==> config.mk <==
export PLATFORM = asap7
export DESIGN_NAME = can_tx_frame_sequencer_flat
export DESIGN_NICKNAME = d
export VERILOG_FILES = /design/src/rtl/can_tx_frame_sequencer_pkg.sv /design/src/rtl/can_tx_frame_sequencer_if.sv /design/src/rtl/can_tx_frame_sequencer_fifo.sv /design/src/rtl/can_tx_frame_sequencer.sv /design/src/flat_wrapper.sv
export SDC_FILE = /design/constraint.sdc
export NUM_CORES = 1
export LEC_CHECK = 0
export ABC_AREA = 0
export BUFFER_PORTS_ARGS = -buffer_cell BUFx2_ASAP7_75t_R
export CAP_MARGIN = 20
export CORE_MARGIN = 2
export CORE_UTILIZATION = 55
export CORNER = TC
export CTS_CLUSTER_DIAMETER = 25
export DETAILED_ROUTE_END_ITERATION = 10
export GPL_ROUTABILITY_DRIVEN = 0
export HOLD_SLACK_MARGIN = 6.0
export PLACE_DENSITY = 0.73
export SLEW_MARGIN = 20
export SYNTH_ARGS = -nofsm -noshare
export SYNTH_HDL_FRONTEND = slang
export SYNTH_SLANG_ARGS = --single-unit
==> constraint.sdc <==
# times in ps, capacitances in fF
create_clock -name OPB_CLK -period 410 [get_ports OPB_CLK]
set_clock_uncertainty 15 [all_clocks]
set_input_delay 0 -clock OPB_CLK [delete_from_list [all_inputs] [get_ports OPB_CLK]]
set_output_delay 0 -clock OPB_CLK [all_outputs]
set_load 0.5 [all_outputs]
==> src/rtl/can_tx_frame_sequencer_pkg.sv <==
// Shared types and constants for the CAN TX frame sequencer.
// Holds the FSM encoding, the packed frame word (98 bits), CMD-word bit positions,
// the OPB read latency and helpers that build the ID and CMD register words.
package can_tx_frame_sequencer_pkg;

  localparam int FRAME_W       = 98;  // ide + id[28:0] + dlc[3:0] + data[63:0]
  localparam int OPB_RD_LAT    = 2;   // cycles from RE strobe to valid OPB_DI
  localparam int CMD_TXREQ_BIT = 0;   // transmit-request bit in CMD word
  localparam int CMD_DLC_LSB   = 4;   // clamped DLC sits in CMD[7:4]
  localparam int POLL_CNT_W    = 16;  // saturating status-poll counter

  typedef enum logic [3:0] {
    ST_IDLE,
    ST_POLL_RD,
    ST_POLL_WAIT,
    ST_GAP,
    ST_WR_ID,
    ST_WR_D0,
    ST_WR_D1,
    ST_WR_CMD,
    ST_DONE,
    ST_ABORT
  } seq_state_e;

  typedef struct packed {
    logic        ide;
    logic [28:0] id;
    logic [3:0]  dlc;
    logic [63:0] data;
  } frame_t;

  // Extended IDs go out whole; standard IDs keep only the 11 low bits.
  function automatic logic [31:0] id_word(input frame_t f);
    if (f.ide) return {1'b1, 2'b00, f.id};
    else       return {1'b0, 2'b00, 18'd0, f.id[10:0]};
  endfunction

  function automatic logic [3:0] dlc_clamp(input logic [3:0] dlc);
    return (dlc > 4'd8) ? 4'd8 : dlc;
  endfunction

  function automatic logic [31:0] cmd_word(input frame_t f);
    logic [31:0] w;
    w = '0;
    w[CMD_DLC_LSB +: 4] = dlc_clamp(f.dlc);
    w[CMD_TXREQ_BIT]    = 1'b1;
    return w;
  endfunction

endpackage

==> src/rtl/can_tx_frame_sequencer_if.sv <==
// Host frame handshake plus OPB master bus, bundled for the sequencer.
// Ports: frm_valid/frm_ready/frm_id/frm_ide/frm_dlc/frm_data (host side),
//        OPB_ADDR/OPB_DO/OPB_DI/OPB_WE/OPB_RE (wrapper side).
// master = sequencer view, slave = host/wrapper environment view.
interface can_tx_frame_sequencer_if;

  logic        frm_valid;
  logic        frm_ready;
  logic [28:0] frm_id;
  logic        frm_ide;
  logic [3:0]  frm_dlc;
  logic [63:0] frm_data;

  logic [31:0] OPB_ADDR;
  logic [31:0] OPB_DO;
  logic [31:0] OPB_DI;
  logic        OPB_WE;
  logic        OPB_RE;

  modport master (
    input  frm_valid, frm_id, frm_ide, frm_dlc, frm_data, OPB_DI,
    output frm_ready, OPB_ADDR, OPB_DO, OPB_WE, OPB_RE
  );

  modport slave (
    output frm_valid, frm_id, frm_ide, frm_dlc, frm_data, OPB_DI,
    input  frm_ready, OPB_ADDR, OPB_DO, OPB_WE, OPB_RE
  );

endinterface

==> src/rtl/can_tx_frame_sequencer_fifo.sv <==
// Synchronous frame FIFO (WIDTH x DEPTH, DEPTH a power of two) with occupancy output.
// Latency: pushed word visible at rd_dat the cycle after push; level updates same edge.
// Backpressure: full when level==DEPTH; a push while full is taken only alongside a pop.
// Ports: clk, rst_n (sync, active low), push/wr_dat, pop, rd_dat (head), full, empty, level.
module can_tx_frame_fifo #(
  parameter int WIDTH = 98,
  parameter int DEPTH = 4
) (
  input  logic                   clk,
  input  logic                   rst_n,
  input  logic                   push,
  input  logic [WIDTH-1:0]       wr_dat,
  input  logic                   pop,
  output logic [WIDTH-1:0]       rd_dat,
  output logic                   full,
  output logic                   empty,
  output logic [$clog2(DEPTH):0] level
);

  localparam int AW = $clog2(DEPTH);

  logic [WIDTH-1:0] mem [DEPTH];
  logic [AW-1:0]    wr_ptr;
  logic [AW-1:0]    rd_ptr;
  logic             do_push;
  logic             do_pop;

  assign full    = (level == (AW+1)'(DEPTH));
  assign empty   = (level == '0);
  assign do_pop  = pop & ~empty;
  assign do_push = push & (~full | do_pop);
  assign rd_dat  = mem[rd_ptr];

  // Storage carries no reset; only the pointers and level define validity.
  always_ff @(posedge clk) begin
    if (do_push) mem[wr_ptr] <= wr_dat;
  end

  // Pointers wrap naturally because DEPTH is a power of two.
  always_ff @(posedge clk) begin
    if (!rst_n) begin
      wr_ptr <= '0;
      rd_ptr <= '0;
      level  <= '0;
    end else begin
      if (do_push) wr_ptr <= wr_ptr + 1'b1;
      if (do_pop)  rd_ptr <= rd_ptr + 1'b1;
      case ({do_push, do_pop})
        2'b10:   level <= level + 1'b1;
        2'b01:   level <= level - 1'b1;
        default: level <= level;
      endcase
    end
  end

endmodule

==> src/rtl/can_tx_frame_sequencer.sv <==
// OPB master that buffers host CAN TX frames and writes each into the CAN wrapper
// (poll STAT until TX buffer free, then ID, DATA0, DATA1, CMD) with an idle gap after every access.
// Latency: 1+2+5*(GAP_CYCLES+1) cycles IDLE->tx_done when free on the first poll.
// Backpressure: frm_ready = FIFO not full; a frame stays at the FIFO head until done or aborted.
// Ports: OPB_CLK, OPB_RST_N (sync, active low); io (master modport: host frame handshake
//        and OPB bus); tx_done / tx_err one-cycle pulses; fifo_level occupancy.
// Build option: CAN_TXSEQ_RETRY_EN adds up to RETRY_MAX full polling rounds before tx_err.
module can_tx_frame_sequencer
  import can_tx_frame_sequencer_pkg::*;
#(
  parameter int          FIFO_DEPTH   = 4,
  parameter int          GAP_CYCLES   = 4,
  parameter int          POLL_TIMEOUT = 1024,
  parameter logic [31:0] ADDR_STAT    = 32'h0000_8010,
  parameter logic [31:0] ADDR_ID      = 32'h0000_0010,
  parameter logic [31:0] ADDR_D0      = 32'h0000_0014,
  parameter logic [31:0] ADDR_D1      = 32'h0000_0018,
  parameter logic [31:0] ADDR_CMD     = 32'h0000_001C,
  parameter int          FREE_BIT     = 0
`ifdef CAN_TXSEQ_RETRY_EN
  ,
  parameter int          RETRY_MAX    = 3
`endif
) (
  input  logic                        OPB_CLK,
  input  logic                        OPB_RST_N,
  can_tx_frame_sequencer_if.master    io,
  output logic                        tx_done,
  output logic                        tx_err,
  output logic [$clog2(FIFO_DEPTH):0] fifo_level
);

  localparam int               CNT_W    = 16;
  localparam logic [CNT_W-1:0] GAP_LOAD = CNT_W'(GAP_CYCLES - 1);
  localparam logic [CNT_W-1:0] RD_LOAD  = CNT_W'(OPB_RD_LAT - 1);

  seq_state_e             state_q, state_d;
  seq_state_e             gap_ret_q, gap_ret_d;  // where the current gap leads
  logic [CNT_W-1:0]       cnt_q, cnt_d;          // shared by read wait and gap
  logic [POLL_CNT_W-1:0]  polls_q, polls_d;
  logic [31:0]            addr_q, addr_d;
  logic [31:0]            wdat_q, wdat_d;
  logic                   gap_go;
`ifdef CAN_TXSEQ_RETRY_EN
  logic [7:0]             retry_q, retry_d;
`endif

  frame_t in_frame;
  frame_t head;
  logic   fifo_push;
  logic   fifo_pop;
  logic   fifo_full;
  logic   fifo_empty;
  logic   unused_di;

  // Only the FREE bit of the status word is acted on.
  assign unused_di = ^io.OPB_DI;

  assign in_frame     = {io.frm_ide, io.frm_id, io.frm_dlc, io.frm_data};
  assign io.frm_ready = ~fifo_full;
  assign fifo_push    = io.frm_valid & io.frm_ready;

  can_tx_frame_fifo #(
    .WIDTH (FRAME_W),
    .DEPTH (FIFO_DEPTH)
  ) u_fifo (
    .clk    (OPB_CLK),
    .rst_n  (OPB_RST_N),
    .push   (fifo_push),
    .wr_dat (in_frame),
    .pop    (fifo_pop),
    .rd_dat (head),
    .full   (fifo_full),
    .empty  (fifo_empty),
    .level  (fifo_level)
  );

  // Strobes and pulses decode straight from the registered state.
  assign io.OPB_RE   = (state_q == ST_POLL_RD);
  assign io.OPB_WE   = (state_q == ST_WR_ID) || (state_q == ST_WR_D0) ||
                       (state_q == ST_WR_D1) || (state_q == ST_WR_CMD);
  assign io.OPB_ADDR = addr_q;
  assign io.OPB_DO   = wdat_q;
  assign tx_done     = (state_q == ST_DONE);
  assign tx_err      = (state_q == ST_ABORT);

  always_comb begin
    state_d   = state_q;
    gap_ret_d = gap_ret_q;
    cnt_d     = cnt_q;
    polls_d   = polls_q;
    addr_d    = addr_q;
    wdat_d    = wdat_q;
    gap_go    = 1'b0;
    fifo_pop  = 1'b0;
`ifdef CAN_TXSEQ_RETRY_EN
    retry_d   = retry_q;
`endif

    unique case (state_q)
      ST_IDLE: begin
        if (!fifo_empty) begin
          polls_d = '0;
`ifdef CAN_TXSEQ_RETRY_EN
          retry_d = '0;
`endif
          addr_d  = ADDR_STAT;
          state_d = ST_POLL_RD;
        end
      end

      ST_POLL_RD: begin
        if (polls_q != '1) polls_d = polls_q + 1'b1;
        cnt_d   = RD_LOAD;
        state_d = ST_POLL_WAIT;
      end

      // Status is sampled on the last wait cycle, OPB_RD_LAT cycles after RE.
      ST_POLL_WAIT: begin
        if (cnt_q != '0) begin
          cnt_d = cnt_q - 1'b1;
        end else if (io.OPB_DI[FREE_BIT]) begin
          gap_go    = 1'b1;
          gap_ret_d = ST_WR_ID;
        end else if (32'(polls_q) < POLL_TIMEOUT) begin
          gap_go    = 1'b1;
          gap_ret_d = ST_POLL_RD;
`ifdef CAN_TXSEQ_RETRY_EN
        end else if (32'(retry_q) < RETRY_MAX) begin
          retry_d   = retry_q + 1'b1;
          polls_d   = '0;
          gap_go    = 1'b1;
          gap_ret_d = ST_POLL_RD;
`endif
        end else begin
          state_d = ST_ABORT;
        end
      end

      // Address/data for the next access load as the gap ends, so they are
      // already stable in the strobe cycle and hold afterwards.
      ST_GAP: begin
        if (cnt_q != '0) begin
          cnt_d = cnt_q - 1'b1;
        end else begin
          state_d = gap_ret_q;
          unique case (gap_ret_q)
            ST_POLL_RD: addr_d = ADDR_STAT;
            ST_WR_ID:  begin addr_d = ADDR_ID;  wdat_d = id_word(head);  end
            ST_WR_D0:  begin addr_d = ADDR_D0;  wdat_d = head.data[31:0];  end
            ST_WR_D1:  begin addr_d = ADDR_D1;  wdat_d = head.data[63:32]; end
            ST_WR_CMD: begin addr_d = ADDR_CMD; wdat_d = cmd_word(head); end
            default: ;
          endcase
        end
      end

      ST_WR_ID:  begin gap_go = 1'b1; gap_ret_d = ST_WR_D0;  end
      ST_WR_D0:  begin gap_go = 1'b1; gap_ret_d = ST_WR_D1;  end
      ST_WR_D1:  begin gap_go = 1'b1; gap_ret_d = ST_WR_CMD; end
      ST_WR_CMD: begin gap_go = 1'b1; gap_ret_d = ST_DONE;   end

      ST_DONE, ST_ABORT: begin
        fifo_pop = 1'b1;
        state_d  = ST_IDLE;
      end

      default: state_d = ST_IDLE;
    endcase

    if (gap_go) begin
      state_d = ST_GAP;
      cnt_d   = GAP_LOAD;
    end
  end

  always_ff @(posedge OPB_CLK) begin
    if (!OPB_RST_N) begin
      state_q   <= ST_IDLE;
      gap_ret_q <= ST_IDLE;
      cnt_q     <= '0;
      polls_q   <= '0;
      addr_q    <= '0;
      wdat_q    <= '0;
`ifdef CAN_TXSEQ_RETRY_EN
      retry_q   <= '0;
`endif
    end else begin
      state_q   <= state_d;
      gap_ret_q <= gap_ret_d;
      cnt_q     <= cnt_d;
      polls_q   <= polls_d;
      addr_q    <= addr_d;
      wdat_q    <= wdat_d;
`ifdef CAN_TXSEQ_RETRY_EN
      retry_q   <= retry_d;
`endif
    end
  end

endmodule

==> src/flat_wrapper.sv <==
// flat-port wrapper written by rule: the top's interface ports become plain ports
module can_tx_frame_sequencer_flat import can_tx_frame_sequencer_pkg::*;
#(
  parameter int          FIFO_DEPTH   = 4,
  parameter int          GAP_CYCLES   = 4,
  parameter int          POLL_TIMEOUT = 1024,
  parameter logic [31:0] ADDR_STAT    = 32'h0000_8010,
  parameter logic [31:0] ADDR_ID      = 32'h0000_0010,
  parameter logic [31:0] ADDR_D0      = 32'h0000_0014,
  parameter logic [31:0] ADDR_D1      = 32'h0000_0018,
  parameter logic [31:0] ADDR_CMD     = 32'h0000_001C,
  parameter int          FREE_BIT     = 0

)
  (OPB_CLK, OPB_RST_N, tx_done, tx_err, fifo_level, io_frm_valid, io_frm_id, io_frm_ide, io_frm_dlc, io_frm_data, io_OPB_DI, io_frm_ready, io_OPB_ADDR, io_OPB_DO, io_OPB_WE, io_OPB_RE);
  can_tx_frame_sequencer_if io_i ();
  input  logic OPB_CLK;
  input  logic OPB_RST_N;
  output logic tx_done;
  output logic tx_err;
  output logic [$clog2(FIFO_DEPTH):0] fifo_level;
  input wire logic [$bits(io_i.frm_valid)-1:0] io_frm_valid;
  input wire logic [$bits(io_i.frm_id)-1:0] io_frm_id;
  input wire logic [$bits(io_i.frm_ide)-1:0] io_frm_ide;
  input wire logic [$bits(io_i.frm_dlc)-1:0] io_frm_dlc;
  input wire logic [$bits(io_i.frm_data)-1:0] io_frm_data;
  input wire logic [$bits(io_i.OPB_DI)-1:0] io_OPB_DI;
  output wire logic [$bits(io_i.frm_ready)-1:0] io_frm_ready;
  output wire logic [$bits(io_i.OPB_ADDR)-1:0] io_OPB_ADDR;
  output wire logic [$bits(io_i.OPB_DO)-1:0] io_OPB_DO;
  output wire logic [$bits(io_i.OPB_WE)-1:0] io_OPB_WE;
  output wire logic [$bits(io_i.OPB_RE)-1:0] io_OPB_RE;
  assign io_i.frm_valid = io_frm_valid;
  assign io_i.frm_id = io_frm_id;
  assign io_i.frm_ide = io_frm_ide;
  assign io_i.frm_dlc = io_frm_dlc;
  assign io_i.frm_data = io_frm_data;
  assign io_i.OPB_DI = io_OPB_DI;
  assign io_frm_ready = io_i.frm_ready;
  assign io_OPB_ADDR = io_i.OPB_ADDR;
  assign io_OPB_DO = io_i.OPB_DO;
  assign io_OPB_WE = io_i.OPB_WE;
  assign io_OPB_RE = io_i.OPB_RE;
  can_tx_frame_sequencer #(.FIFO_DEPTH(FIFO_DEPTH), .GAP_CYCLES(GAP_CYCLES), .POLL_TIMEOUT(POLL_TIMEOUT), .ADDR_STAT(ADDR_STAT), .ADDR_ID(ADDR_ID), .ADDR_D0(ADDR_D0), .ADDR_D1(ADDR_D1), .ADDR_CMD(ADDR_CMD), .FREE_BIT(FREE_BIT)) u_core (.OPB_CLK(OPB_CLK), .OPB_RST_N(OPB_RST_N), .io(io_i), .tx_done(tx_done), .tx_err(tx_err), .fifo_level(fifo_level));
endmodule
* Yosys cells after proc, flatten, opt, wreduce, memory -nomap -nowiden
Memory sizes are Yosys's and may differ from the RTL's. A register that Yosys moved wholly into a read port is not among the register bits.
Cells that the tools add are included.
** Storage, ports and cells
- Register bits :: 111
- Memory bits (writable) :: 392
- Bits of input ports :: 133
- Output and inout port bits :: 72
- Logic and storage cells :: 122
- Memories :: 1
** Operators by class
- $add $sub $neg :: 6
- Order comparisons :: 2
- Eq/ne operators :: 34
- Muxes and demuxes :: 34
- Bitwise logic cells :: 9
- Reductions and logical operators :: 25
** Memory list
- u_core.u_fifo.mem :: depth 4, width 98, read ports 1, clocked after Yosys merged registers in 1, write ports 1, RTL line can_tx_frame_sequencer_fifo.sv:22 : logic [WIDTH-1:0] mem [DEPTH];
** Operator list (number)
- 32-bit one-hot mux with 5 select lines :: 1
- 32-bit one-hot mux with 4 select lines :: 1
- 32-bit 2-to-1 mux :: 3
- 16-bit one-hot mux with 2 select lines :: 2
- 32-bit one-hot mux with 2 select lines :: 1
- 16-bit 2-to-1 mux :: 3
- 4-bit one-hot mux with 5 select lines :: 2
- 4-bit 2-to-1 mux :: 9
- 4-bit by 3-bit == test with 1-bit output (second input constant) :: 8
- 3-bit by 2-bit inequality test with 1-bit output (second input constant) :: 6
- 16-bit by 1-bit adder with 16-bit output (second input constant) :: 1
- 16-bit by 11-bit less-than comparator with 1-bit output (second input constant) :: 1
- 16-bit inequality test (second input constant) :: 1
- 16-bit nonzero test :: 1
- 16-bit by 1-bit subtractor with 16-bit output (second input constant) :: 1
- 6-bit AND reduction :: 2
- 2-bit inequality test (second input constant) :: 5
- 3-bit AND reduction :: 3
- 4-bit by 1-bit == test with 1-bit output (second input constant) :: 2
- 4-bit by 2-bit == test with 1-bit output (second input constant) :: 2
- 4-bit == test (second input constant) :: 2
- 2-bit 2-to-1 mux :: 4
- 2-bit nonzero test :: 4
- 1-bit 2-to-1 mux :: 6
- 25 further kinds :: 39

* Logic depth before layout (Yosys ltp)
Gate-level depths: netlist (run 1).
- Depth in word-level cells :: 8
- Mapped depth :: 9
- Gate-level depth less buffers :: 7

* Cells and area by module
A second synthesis (run 1) with hierarchy kept.
** Second synthesis, totals
- Cells, all modules :: 2906
- Area total of the unflattened synthesis :: 358.245 um^2
** Modules (own cells, without submodules)
- can_tx_frame_fifo :: instances 1, cells each 2366, area each 290.040 um^2, sequential area each 116.932 um^2
- can_tx_frame_sequencer :: instances 1, cells each 540, area each 68.205 um^2, sequential area each 22.162 um^2

* Worst setup path before layout (run 1)
No wires, ideal clock.
- Path kind :: register to register
- Start point :: register u_core.polls_q[0]
- End point :: register u_core.polls_q[11]
- Library setup time :: 17.1 ps
- Arrival time :: 280.3 ps
- Required time :: 377.9 ps
- Slack :: 97.6 ps
- Cell stages (with the launch flop) :: 8
- Buffers on the path :: 1
- Period minus slack after synthesis :: 312.4 ps
- Cells stage by stage :: DFFHQNx1 > OR5x1 > BUFx3 > OR4x1 > OR4x1 > INVx1 > AND4x1 > AO21x2
** Between the ends
- Longest elaborated chain between the ends :: 3
- Elaborated cells on any way between the ends :: 6
- Those cells by class :: 1 x add/sub; 2 x eq/ne; 2 x mux; 1 x reduce/logical
** Ends and longest elaborated chain
- start, declared :: RTL line can_tx_frame_sequencer.sv:40 : logic [POLL_CNT_W-1:0] polls_q, polls_d;
- start signal, assigned :: RTL line can_tx_frame_sequencer.sv:192 : polls_q <= polls_d;
- 16-bit by 1-bit adder with 16-bit output or 16-bit inequality test (tied branches) :: RTL line can_tx_frame_sequencer.sv:113 : if (polls_q != '1) polls_d = polls_q + 1'b1;
- 16-bit 2-to-1 mux or 2-bit by 1-bit inequality test with 1-bit output (tied branches)
- 16-bit one-hot mux with 2 select lines or 3-bit AND reduction (tied branches)
Several ways; a longest one is shown, not always the timed one. The select of a mux whose other input is x is not followed.
A chain may end at the register's enable or synchronous reset.

* Final worst setup path (run 1)
- Start point :: register u_core.u_fifo.level[1]
- End point :: memory u_core.u_fifo.mem[3][19]
** Between the ends
- Longest elaborated chain between the ends :: 7
- Elaborated cells on any way between the ends :: 10
- Those cells by class :: 1 x eq/ne; 2 x mux; 6 x bitwise; 1 x reduce/logical
** Ends and longest elaborated chain
- start, declared :: RTL line can_tx_frame_sequencer_fifo.sv:17 : output logic [$clog2(DEPTH):0] level
- start signal, assigned :: RTL line can_tx_frame_sequencer_fifo.sv:49 : 2'b10: level <= level + 1'b1;
- start signal, assigned :: RTL line can_tx_frame_sequencer_fifo.sv:50 : 2'b01: level <= level - 1'b1;
- start signal, assigned :: RTL line can_tx_frame_sequencer_fifo.sv:51 : default: level <= level;
- 3-bit zero test :: RTL line can_tx_frame_sequencer_fifo.sv:29 : assign empty = (level == '0);
- 1-bit NOT :: RTL line can_tx_frame_sequencer_fifo.sv:30 : assign do_pop = pop & ~empty;
- 1-bit AND :: RTL line can_tx_frame_sequencer_fifo.sv:30
- 1-bit bitwise OR :: RTL line can_tx_frame_sequencer_fifo.sv:31 : assign do_push = push & (~full | do_pop);
- 1-bit AND * :: RTL line can_tx_frame_sequencer_fifo.sv:31
- 1-bit 2-to-1 mux * :: RTL line can_tx_frame_sequencer_fifo.sv:36 : if (do_push) mem[wr_ptr] <= wr_dat;
- 1-bit 2-to-1 mux (implied by the code) * :: RTL line can_tx_frame_sequencer_fifo.sv:36
- end, declared :: RTL line can_tx_frame_sequencer_fifo.sv:22
Every way passes the cells marked *; elsewhere a longest branch is shown, timed or not.

==> flow_results.org, run 1 <==
** Clock network
- Clock-pin slew was measured on the worst setup and hold paths at about 19 ps.
- Number of buffers added by the clock tree synthesis step :: 26
- CTS sink count :: ~480
- Clock tree synthesis selected as its root buffer the cell BUFx8_ASAP7_75t_R.
- Deepest clock path buffer count :: 3
- TritonCTS clock tree :: done
- Post-CTS sizing :: 0
- H-tree depth :: 1
- Clock insertion delay at the later pin of the skew report :: 103 ps

** Synth
- The synthesized design contains 477 register bits.
- Top flip-flop cell by instance count after synthesis :: DFFHQNx1_ASAP7_75t_R
- Cell area after synthesis :: between 300 and 400 µm²
- Number of unique standard cell types used by synthesis :: 40
- Of all flip-flops after synthesis, the portion carrying an async set or reset was 0%.
- Each instance of the synthesized netlist takes up on average 0.1273 µm².
- Seq/Total Area, Yosys :: 43.69%
- Yosys synthesis warning count :: 1
- Synthesis produced between 2k and 3k cells.

** Global routing
- Global routing used about a tenth of the available tracks.
- The first global-routing pass estimated 10.91 mm of wire.
- For this run the aggregate overflow at the end of global routing stands at 0.
- Vias in the first global route :: approximately 22k
- Entering global routing, the biggest net connects approximately 130 pins.

** Worst setup path
- CP Capture Type :: flop
- Startpoint kind of the worst setup timing path :: flop
- Worst Path Arrival :: 476 ps
- Along the worst path, the maximum fanout reaches 128.
- By startpoint and endpoint, the worst setup path is classified as flop to flop.
- Required time of the critical path :: about 490 ps
- For the worst flop-to-flop path, the logic depth is 7.

** Power
- VDD sags by at most about 4300 µV.
- In this run the static leakage power is 342.4 nW.
- Power comes to 4.664 mW.
- Pwr per Cell Area :: 12000 nW/µm²

** Detailed routing
- Detailed router's first-iteration violation count :: 592
- In this run the remaining antenna-violating nets after routing total 0.
- For this block, wires on M2 add up to around 2.7 mm.
- Total M3 wirelength after detailed routing :: about 3.7 mm
- The first detailed-routing pass took 6 iterations.
- M4 Routed Length :: 627 µm
- The final layout contains routed wiring with a total length of around 7.1 mm.
- Dividing the detail-routed via count by the number of cells gives approximately 7.
- Signal routing reaches up to M5.
- For this run, design rule violations remaining after detail routing come to 0.
- Routed len/inst :: ~2 µm
- The routed layout has between 20k and 25k vias.

** Run status
- The run finished with clean final reports.

** STA
- The final number of max-transition violations came to 0.
- The final number of hold-violating endpoints came to 0.
- Unrepaired setup endpoints after global routing :: false
- Summed over all failing endpoints, the final setup total negative slack is 0 ps.
- Derived from the worst setup path, the maximum achievable clock frequency is around 2.5 GHz.
- Subtracting the final worst setup slack from the clock period gives approximately 400 ps.
- Headroom to the max-slew limit :: approximately a quarter
- Slew @ Worst Pin :: about 240 ps
- Total of endpoints with negative setup slack in the final report :: 0
- Period utilization :: a little over nine tenths

** Layout
- Top library cells by usage in the layout, fill and taps aside :: BUFx2_ASAP7_75t_R (903), AO21x1_ASAP7_75t_R (483), DFFHQNx1_ASAP7_75t_R (475)
- 0 antenna diodes ended up in the layout.
- Number of fill cells :: ~2.8k
- Cells with a size suffix above 1 make up roughly two fifths of the layout.
- Layout Nets :: ~3.4k
- Leaving out fill and tap cells, the most frequent cell in the layout is BUFx2_ASAP7_75t_R.
- The area growth from synthesis to layout is 22.09%.

** Floorplanning
- Ports placed on the boundary :: ~200
- In this run the horizontal extent of the chip is ~28 µm.
- Row generation in the floorplan step produced a little under 90 rows.
- Initial standard-cell utilization of the core :: 55.89%
- The die is about 28 µm tall.
- Core Region :: about 570 µm²
- The floorplan step defined a die boundary enclosing ~800 µm².

** Placed design
- In this run the tool buffered the top-level ports with about 150 buffer cells.
- Once detailed placement completed, the half-perimeter wirelength came to 4.182 mm.

** Job
- Across the run, the number of max-cap violations was 0.

** Hold path
- Worst Hold Path Cells :: 8
- Type of the tightest min-delay check :: input pin to flop
worst max-delay path, cell delays in order (launching register included):
cell	delay, ps
DFFHQNx1_ASAP7_75t_R	70
NAND2x1_ASAP7_75t_R	26
OA21x2_ASAP7_75t_R	39
AND3x1_ASAP7_75t_R	42
BUFx24_ASAP7_75t_R	36
NOR2x1_ASAP7_75t_R	32
AO21x1_ASAP7_75t_R	29
BUFx2_ASAP7_75t_R	21
per-layer routing:
layer / track usage, % / vias to the layer above
M1: - / 9820
M2: 22.77 / 13090
M3: 22.31 / 1296
M4: 2.077 / 155
M5: 2.225 / 0
M6: 0 / 0
M7: 0 / -
Yosys cell counts, types with 4 or more instances:
master                number  area, µm²
INVx2_ASAP7_75t_R          4     0.2333
AO32x1_ASAP7_75t_R         4     0.4666
OR5x1_ASAP7_75t_R          4     0.4666
OR3x1_ASAP7_75t_R         14      1.225
AO21x1_ASAP7_75t_R       483      42.25
OR4x1_ASAP7_75t_R         21      2.143
BUFx4f_ASAP7_75t_R         4     0.4666
NAND2x1_ASAP7_75t_R      173      15.13
AND4x1_ASAP7_75t_R        18      1.837
BUFx6f_ASAP7_75t_R        12      1.750
OR2x2_ASAP7_75t_R         65      5.686
OA21x2_ASAP7_75t_R        45      4.593
DFFHQNx1_ASAP7_75t_R     477      139.1
AO222x2_ASAP7_75t_R       18      3.149
BUFx3_ASAP7_75t_R         55      4.811
OAI21x1_ASAP7_75t_R       67      7.815
INVx1_ASAP7_75t_R        197      8.617
AO221x1_ASAP7_75t_R        4     0.5832
AOI21x1_ASAP7_75t_R        8     0.9331
OA211x2_ASAP7_75t_R      159      18.55
AND5x1_ASAP7_75t_R         4     0.4666
XNOR2x2_ASAP7_75t_R        8      1.283
AND3x1_ASAP7_75t_R        54      4.724
XOR2x2_ASAP7_75t_R         5     0.8019
BUFx2_ASAP7_75t_R        142      10.35
NOR2x1_ASAP7_75t_R       404      35.34
AND2x2_ASAP7_75t_R        34      2.974
kinds of logic (layout without fill, tap and decap cells):
group | after synthesis | after routing | synth area share (%)
AOI/OAI and AO/OA | 796 | 796 | 24.98
xor gates and xnor gates | 13 | 13 | 0.6549
other | 1 | 28 | 0.01374
DFF | 477 | 477 | 43.69
buffers and inverters | 416 | 1175 | 8.349
and+or+nand+nor | 798 | 798 | 22.32
final cells by class:
cell class	count	area, µm²	share of cell area (%)
Timing Repair Buffer	927	71.05	18.28
Clock inverter	3	0.5249	0.1350
Tie cell	28	1.225	0.3151
Clock buffer	43	10.03	2.581
Sequential cell	477	139.1	35.80
Inverter	202	8.952	2.303
Multi-Input combinational cell	1607	152.7	39.27
Tap cell	176	5.132	1.320
per-stage QoR:
stage | hold slack [ps] | cells | util (%) | cell area, µm² | setup WS (ps)
after floorplan | -6.801 | 2528 | - | 319.6 | 97.59
after global placement | 14.57 | 2665 | 56.76 | 323.3 | 48.29
after detailed placement | 14.80 | 2665 | 56.76 | 323.3 | 47.93
after CTS | -92.01 | 3255 | 65.57 | 373.5 | 33.87
after global routing | 6.804 | 3463 | 68.23 | 388.7 | 8.374
final | 9.311 | 3463 | 68.23 | 388.7 | 9.397
registers in the layout (all words and copies together), names as in the netlist, 3 cells and up, named ones only:
signal,cells
u_core.polls_q,16
u_core.io.OPB_DO,32
u_core.u_fifo.mem,392
u_core.io.OPB_ADDR,4
u_core.state_q,4
u_core.u_fifo.level,3
u_core.cnt_q,16
u_core.gap_ret_q,4
final timing paths:
path                                       startpoint                            endpoint  slack (ps)
setup / recovery  u_core.u_fifo.level[1]$_SDFFE_PN0P_  u_core.u_fifo.mem[3][19]$_DFFE_PP_           9
setup reg to reg  u_core.u_fifo.level[1]$_SDFFE_PN0P_  u_core.u_fifo.mem[3][19]$_DFFE_PP_           9
hold reg to reg          u_core.cnt_q[4]$_SDFFE_PP0P_        u_core.cnt_q[4]$_SDFFE_PP0P_          50
hold / removal                          io_frm_id[15]  u_core.u_fifo.mem[2][83]$_DFFE_PP_           9
where the power goes:
| group | internal [mW] | total, mW | switching [mW] |
|---|---|---|---|
| registers | 2.02 | 2.31 | 0.291 |
| clock network | 0.504 | 0.976 | 0.473 |
| logic | 0.816 | 1.38 | 0.560 |
| total | 3.34 | 4.66 | 1.32 |
what timing repair did:
item                      4_1_cts  5_1_grt
hold endpoints to repair      459      180
hold buffers                  544      208
setup buffers                   0        0
No activity file was read; power rests on OpenSTA's default activity.
==> run 2: changes to the inputs <==
--- a/config.mk
+++ b/config.mk
@@ -15,7 +15,7 @@
 export DETAILED_ROUTE_END_ITERATION = 10
 export GPL_ROUTABILITY_DRIVEN = 0
 export HOLD_SLACK_MARGIN = 6.0
-export PLACE_DENSITY = 0.73
+export PLACE_DENSITY = 0.76
 export SLEW_MARGIN = 20
 export SYNTH_ARGS = -nofsm -noshare
 export SYNTH_HDL_FRONTEND = slang
==> run 2 against run 1 <==
Net effect: combinational power is essentially flat; register-to-register slack gained 13 ps; cell count shrank 0.52%; highest routed layer unchanged.
==> flow_results.org, run 2 (synthesis gave the netlist of run 1 again) <==
** STA
- Period utilization :: 94.62% (was 97.71%)
- The worst hold slack is 7.365 ps (was 9.311 ps).
- Maximum achievable frequency :: 2.578 GHz (was 2.496 GHz)
- Total of endpoints with negative setup slack in the final report :: 0 (unchanged)
- Final setup TNS :: 0 ps (unchanged)
- Final critical-path required period :: 388.0 ps (was 400.6 ps)
- Unrepaired setup endpoints after global routing: false (unchanged).
- The worst-case headroom to the max-slew limit is 37.06% (was 25.71%).
- The final number of hold-violating endpoints was 0 (unchanged).
- Slew @ Worst Pin :: 201.4 ps (was 237.7 ps)
- The final number of max-transition violations was 0 (unchanged).

** Worst setup path
- The end of the worst register-to-register path is u_core.io.OPB_DO[7]$_SDFFE_PN0P_ (was u_core.u_fifo.mem[3][19]$_DFFE_PP_).
- The maximum fanout count along the critical path was 64 (was 128).
- Register-to-register setup slack :: 22 ps (was 9 ps)
- CP Capture Type :: flop (unchanged)
- The number of cells on the worst reg-to-reg path was 6 (was 7).
- Worst Path Arrival :: 462 ps (was 476 ps)
- The element type at the critical path start was a flop (unchanged).
- The class of the most critical setup path is flop to flop (unchanged).
- The data required time of the critical path came to 484 ps (was 485 ps).

** Hold path
- Worst Hold Path Cells :: 8 (unchanged)
- Worst hold path startpoint :: io_frm_data[27] (was io_frm_id[15])
- The terminating pin of the worst hold path is u_core.u_fifo.mem[3][27]$_DFFE_PP_ (was u_core.u_fifo.mem[2][83]$_DFFE_PP_).
- The class of the worst hold path is input pin to flop (unchanged).

** Clock network
- The post-CTS repair timing setup buffer count came to 0 (unchanged).
- Clock root buffer master :: BUFx8_ASAP7_75t_R (unchanged)
- The number of buffers between clock root and the deepest sink came to 3 (unchanged).
- The clock-pin slew on the worst setup and hold paths is 19 ps (about the same).
- Number of buffers added by the clock tree synthesis step :: 26 (unchanged)
- CTS sink count :: 477 (unchanged)
- TritonCTS clock tree :: done (unchanged)
- The insertion delay to the later sink of the worst-skew pair is 101 ps (was 103 ps).
- The maximum level of the CTS H-tree is 1 (unchanged).

** Floorplanning
- Initial standard-cell utilization of the core :: 55.89% (unchanged)
- The chip width came to 28.06 µm (unchanged).
- The number of top-level pins is 205 (unchanged).
- Core Region :: 569.7 µm² (unchanged)
- Die boundary height :: 28.06 µm (unchanged)
- Number of placement rows :: 88 (unchanged)
- The total die area came to 787.3 µm² (unchanged).

** Placed design
- Number of buffer cells added on primary ports :: 145 (unchanged)
- Post-detailed-placement half-perimeter wirelength :: 4.228 mm (was 4.182 mm)

** Power
- The power density over the cells is 12290 nW/µm² (was 12000 nW/µm²).
- Leakage power total :: 343.9 nW (was 342.4 nW)
- The worst ir drop on vdd was 4557 µV (was 4314 µV).
- The net switching power of the design was 1.348 mW (was 1.324 mW).
- Net switching fraction of the power :: 28.20% (was 28.39%)
- Internal power contribution :: 3.433 mW (was 3.340 mW)
- Sequential share of power :: 48.4% (was 49.5%)
- The relative contribution of combinational cells to total power is 28.7% (was 29.5%).
- The relative contribution of the clock network to total power is 22.9% (was 20.9%).

** Layout
- The most common cell after layout, fill and taps aside was BUFx2_ASAP7_75t_R (unchanged).
- Antenna diode count :: 0 (unchanged)
- Layout Nets :: 3382 (was 3402)
- Register containing the most flip-flops in the final layout :: u_core.u_fifo.mem (unchanged)
- Top library cells by usage in the layout, fill and taps aside :: BUFx2_ASAP7_75t_R (875), AO21x1_ASAP7_75t_R (483), DFFHQNx1_ASAP7_75t_R (475) (was BUFx2_ASAP7_75t_R (903), AO21x1_ASAP7_75t_R (483), DFFHQNx1_ASAP7_75t_R (475))
- Growth of design area from synthesis to finish :: 22.17% (was 22.09%)
- The ratio of cells with drive above 1 in the final layout came to 39.83% (was 40.16%).
- The flip-flop count of the largest register, all copies and words added was 392 (unchanged).

** Global routing
- The global routing usage summed across all routing layers is 10.56% (was 10.25%).
- Residual overflow from global routing :: 0 (unchanged)
- Global-route wire length before repair :: 11.26 mm (was 10.91 mm)
- Largest net degree at the start of global routing :: 123 (was 129)
- The number of global-route vias before repair came to 22.53k (was 22.04k).

** Detailed routing
- The M3 wirelength from detailed routing is 3.879 mm (was 3.678 mm).
- The final routed wirelength across all metal layers was 7.352 mm (was 7.140 mm).
- Via density per instance :: 7.164 (was 7.035)
- The total length of routed M4 wires came to 742 µm (was 627 µm).
- The M2 routed wirelength after detailed routing was 2.539 mm (was 2.662 mm).
- The routed length per instance is 2.134 µm (was 2.062 µm).
- Highest metal used :: M5 (unchanged)
- Drt drc :: 0 (unchanged)
- The detailed-route via count was 24.68k (was 24.36k).
- Number of optimization iterations in the first detailed-route pass :: 4 (was 6)
- The detailed router's first-iteration violation count was 565 (was 592).
- Number of nets with antenna violations after detailed routing :: 0 (unchanged)

** Job
- # Max-Cap Violations :: 0 (unchanged)

** Run status
- Result of the run :: completed (unchanged)
## run 2: cell type report
| cell class | instances | area [µm²] |
|---|---|---|
| well taps | 176 | 5.132 |
| fillers | 2670 | 180.7 |
| inverters | 202 | 8.952 |
| repair buffers | 907 | 69.49 |
| multi-input cells | 1607 | 152.7 |
| tie cells | 28 | 1.225 |
| clock buffers | 42 | 11.65 |
| flip-flops and latches | 477 | 139.1 |
| clock inverters | 6 | 0.7144 |
## run 2: power by group through the flow
stage / registers, mW / clock network, mW / logic [mW]
2_1_floorplan: 2.33 / 0 / 1.06
3_3_place_gp: 2.35 / 0 / 1.13
3_5_place_dp: 2.36 / 0 / 1.15
4_1_cts: 2.31 / 1.10 / 1.31
5_1_grt: 2.34 / 1.14 / 1.44
6_report: 2.32 / 1.10 / 1.37
## run 2: worst max-delay path by stage
stage | start | end | slack, ps | depth (start not counted)
2_1_floorplan | u_core.polls_q[0]$_SDFFE_PN0P_ | u_core.polls_q[11]$_SDFFE_PN0P_ | 98 | 7
3_3_place_gp | flop | u_core.io.OPB_DO[24]$_SDFFE_PN0P_ | 62 | 6
3_5_place_dp | u_core.state_q[0]$_SDFFE_PN0P_ | u_core.polls_q[2]$_SDFFE_PN0P_ | 59 | 6
4_1_cts | u_core.state_q[1]$_SDFFE_PN0P_ | u_core.io.OPB_DO[21]$_SDFFE_PN0P_ | 56 | 7
5_1_grt | u_core.u_fifo.level[1]$_SDFFE_PN0P_ | u_core.u_fifo.mem[3][19]$_DFFE_PP_ | 6 | 7
6_report | flop | u_core.io.OPB_DO[7]$_SDFFE_PN0P_ | 22 | 6
## run 2: routing by layer
metal | track usage, % | up-vias
M5 | 2.090 | 0
M4 | 2.475 | 174
M6 | 0 | 0
M7 | 0 | -
M1 | - | 9782
M3 | 23.64 | 1494
M2 | 22.58 | 13230
## run 2: critical path, cell delays in order, from the launching register on
cell                  delay, ps
DFFHQNx3_ASAP7_75t_R         97
BUFx6f_ASAP7_75t_R           43
OA211x2_ASAP7_75t_R          64
OA21x2_ASAP7_75t_R           26
AO221x1_ASAP7_75t_R          35
AO21x1_ASAP7_75t_R           24
OA211x2_ASAP7_75t_R          31
## run 2: metrics by stage
stage	total power [mW]	setup WS (ps)	instance area (µm²)	instances	utilization, %
2_1_floorplan	3.385	97.59	319.6	2528	-
3_3_place_gp	3.484	62.33	323.6	2670	56.80
3_5_place_dp	3.511	58.59	323.6	2670	56.80
4_1_cts	4.717	55.52	375.8	3265	65.97
5_1_grt	4.907	6.407	389.0	3445	68.28
6_report	4.782	22.05	389.0	3445	68.28
## run 2: what timing repair did
action                    in CTS  in global routing
hold buffers                 547                180
gates resized for setup        0                  0
hold endpoints to repair     437                154
==> run 3: changes to the inputs <==
--- a/config.mk
+++ b/config.mk
@@ -15,7 +15,8 @@
 export DETAILED_ROUTE_END_ITERATION = 10
 export GPL_ROUTABILITY_DRIVEN = 0
 export HOLD_SLACK_MARGIN = 6.0
-export PLACE_DENSITY = 0.76
+export PLACE_DENSITY_LB_ADDON = 0.15
+export RECOVER_POWER = 25
 export SLEW_MARGIN = 20
 export SYNTH_ARGS = -nofsm -noshare
 export SYNTH_HDL_FRONTEND = slang
==> run 3 against run 2 <==
Net effect: power decreased by 2.1%; highest routed layer unchanged; sequential cell count unchanged; combinational power about the same; register-to-register slack lost 66 ps; fmax down 14%; utilization down 0.23 points; clock power shrank 9%; setup slack lost 66 ps; the flow now finishes with violations (max-slew violations, negative setup slack); critical path depth is 1 lower; die area stayed put.
==> flow_results.org, run 3 (synthesis gave the netlist of run 1 again) <==
** Run status
- Result of the run :: finished with violations (was completed)
- The checks that failed: max-slew violations, negative setup slack.

** Worst setup path
- The critical path's slowest cell is DFFHQNx3_ASAP7_75t_R (unchanged).
- Worst Path Class, Setup :: flop to flop (unchanged)
- The minimum setup slack among reg-to-reg paths was -43 ps (was 22 ps).
- CP Capture Type :: flop (unchanged)
- The critical path data arrival time was 529 ps (was 462 ps).
- The maximum fanout count along the critical path came to 111 (was 64).
- Required time of the critical path :: 485 ps (was 484 ps)
- Crit-path cells :: BUFx24 > OA211x2 > AO21x1 > AO222x2 > OA211x2 (was BUFx6f > OA211x2 > OA21x2 > AO221x1 > AO21x1 > OA211x2)
- The longest individual stage delay on the worst path is 93 ps (was 97 ps).
- Termination of the worst setup path :: u_core.io.OPB_DO[18]$_SDFFE_PN0P_ (was u_core.io.OPB_DO[7]$_SDFFE_PN0P_)
- Worst reg-to-reg path cell count :: 5 (was 6)
- Startpoint kind of the worst setup timing path :: flop (unchanged)
- The end of the worst register-to-register path is u_core.io.OPB_DO[18]$_SDFFE_PN0P_ (was u_core.io.OPB_DO[7]$_SDFFE_PN0P_).
- Critical Path Most Common Cell :: OA211x2_ASAP7_75t_R (unchanged)

** STA
- Number of pins exceeding their max-slew limit in the final report :: 20 (was 0)
- PnR worst setup slack :: -43.49 ps (was 22.05 ps)
- The final number of setup-violating endpoints was 15 (was 0).
- The actual slew at the worst max-slew pin was 330.2 ps (was 201.4 ps).
- Count of final hold-check violations :: 0 (unchanged)
- Period utilization :: 110.6% (was 94.62%)
- The top achievable clock speed was 2.205 GHz (was 2.578 GHz).
- The shortest period the worst path allows was 453.5 ps (was 388.0 ps).
- Headroom to the max-slew limit :: -3.202% (was 37.06%)

** Clock network
- Clock root buffer master :: BUFx8_ASAP7_75t_R (unchanged)
- The post-CTS repair timing setup buffer count came to 0 (unchanged).
- The insertion delay to the later sink of the worst-skew pair is 99 ps (was 101 ps).
- H-tree depth :: 1 (unchanged)
- CTS sink count :: 477 (unchanged)
- Clock Pin Slew Worst Setup and Hold Paths :: 18 ps (was 19 ps)
- Deepest clock path buffer count :: 3 (unchanged)
- TritonCTS clock tree :: done (unchanged)
- Number of buffers added by the clock tree synthesis step :: 26 (unchanged)

** Power
- Leakage power total :: 342.8 nW (was 343.9 nW)
- The power density over the cells is 12070 nW/µm² (was 12290 nW/µm²).
- Worst vdd rail ir drop :: 4308 µV (was 4557 µV)

** Detailed routing
- The count of antenna-violating nets left after detailed routing came to 0 (unchanged).
- M4 Routed Length :: 651 µm (was 742 µm)
- The M3 wirelength from detailed routing came to 3.755 mm (was 3.879 mm).
- The routed length per instance came to 2.111 µm (was 2.134 µm).
- Via count :: 24.40k (was 24.68k)
- Final wirelength :: 7.272 mm (was 7.352 mm)
- The ratio of routed vias to standard cells was 7.086 (was 7.164).
- The total DRC errors in the routed layout was 0 (unchanged).
- Sum of routed wire segments on M2 :: 2.658 mm (was 2.539 mm)
- The detailed router's first-iteration violation count came to 538 (was 565).
- Number of optimization iterations in the first detailed-route pass :: 4 (unchanged)

** Layout
- Number of fill cells :: 2809 (was 2670)
- Most frequent standard cell in the layout excluding fill and tap cells :: BUFx2_ASAP7_75t_R (unchanged)
- Antenna diode count :: 0 (unchanged)
- Register containing the most flip-flops in the final layout :: u_core.u_fifo.mem (unchanged)
- The flip-flop count of the largest register, all copies and words added came to 392 (unchanged).
- The ratio of cells with drive above 1 in the final layout is 39.78% (was 39.83%).
- Layout Nets :: 3382 (unchanged)
- Layout Utilization :: 68.05% (was 68.28%)
- The total non-filler cell area in the finished layout is 387.7 µm² (was 389.0 µm²).
- Top library cells by usage in the layout, fill and taps aside :: BUFx2_ASAP7_75t_R (882), AO21x1_ASAP7_75t_R (483), DFFHQNx1_ASAP7_75t_R (475) (was BUFx2_ASAP7_75t_R (875), AO21x1_ASAP7_75t_R (483), DFFHQNx1_ASAP7_75t_R (475))
- The synthesis-to-finish area growth is 21.76% (was 22.17%).

** Placed design
- The half-perimeter wire length after placement was 4.214 mm (was 4.228 mm).
- The post-place instance area is 324.1 µm² (was 323.6 µm²).
- Number of buffer cells added on primary ports :: 145 (unchanged)

** Global routing
- Total track usage :: 10.49% (was 10.56%)
- The global-route wire length before repair is 11.09 mm (was 11.26 mm).
- The number of global-route vias before repair came to 22.15k (was 22.53k).
- The total grt overflow is 0 (unchanged).
- The pin count of the biggest net entering global routing was 118 (was 123).

** Hold path
- The class of the worst hold path is input pin to flop (unchanged).
- The worst min-delay path startpoint is io_frm_data[55] (was io_frm_data[27]).
- Worst Hold Path Cells :: 8 (unchanged)

** Floorplanning
- Initial standard-cell utilization of the core :: 55.89% (unchanged)
- Ports placed on the boundary :: 205 (unchanged)
- The vertical die dimension came to 28.06 µm (unchanged).
- Core Region :: 569.7 µm² (unchanged)
- Width of the chip :: 28.06 µm (unchanged)
- Number of placement rows :: 88 (unchanged)
- Area enclosed by the die boundary :: 787.3 µm² (unchanged)

** Job
- The number of max-cap violations was 0 (unchanged).
## run 3: what timing repair did
item	CTS	global route
hold endpoints to repair	444	163
hold buffers	545	181
gates resized for setup	0	0
## run 3: how the worst min path moves through the flow
stage                                         endpoint  slack, ps
CTS                 u_core.u_fifo.mem[0][30]$_DFFE_PP_        -89
finish              u_core.u_fifo.mem[0][55]$_DFFE_PP_         10
global placement    u_core.u_fifo.mem[0][19]$_DFFE_PP_         14
floorplan           u_core.u_fifo.mem[2][45]$_DFFE_PP_         -7
detailed placement  u_core.u_fifo.mem[0][69]$_DFFE_PP_         15
global route        u_core.u_fifo.mem[3][56]$_DFFE_PP_          7
## run 3: layer usage
| metal | part of all wire, % | GRT usage (%) |
|---|---|---|
| M4 | 9.0 | 1.903 |
| M2 | 37 | 23.43 |
| M6 | 0 | 0 |
| M3 | 52 | 22.99 |
| M5 | 2.8 | 2.175 |
| M7 | 0 | 0 |
## run 3: layout make-up
cell class | count | area, µm² | share of cell area, %
Clock buffer | 45 | 10.60 | 2.734
Clock inverter | 2 | 0.1458 | 0.03761
Inverter | 202 | 8.952 | 2.309
Multi-Input combinational cell | 1607 | 152.7 | 39.38
Sequential cell | 477 | 139.2 | 35.90
Tap cell | 176 | 5.132 | 1.324
Tie cell | 28 | 1.225 | 0.3159
Timing Repair Buffer | 907 | 69.79 | 18.00
## run 3: worst max-delay path: cells and delay by family (launching register included)
family | cells | cell delay [ps]
DFF | 1 | 93
AOI/OAI and AO/OA | 4 | 192
buffers and inverters | 1 | 42
## run 3: power by group
group,switching [mW],internal [mW],total (mW)
Clock,0.468,0.530,0.998
Combinational,0.563,0.809,1.37
Sequential,0.289,2.02,2.31
## run 3: per-stage QoR
step           cells  hold WS [ps]  setup WS (ps)  setup TNS (ps)  power [mW]
5_1_grt         3444         7.191         -13.04          -58.88       4.811
6_report        3444         9.919         -43.49          -361.5       4.679
3_5_place_dp    2671         14.85          53.00               0       3.511
2_1_floorplan   2528        -6.801          97.59               0       3.385
4_1_cts         3263        -89.36          39.44               0       4.632
3_3_place_gp    2671         14.48          53.55               0       3.490
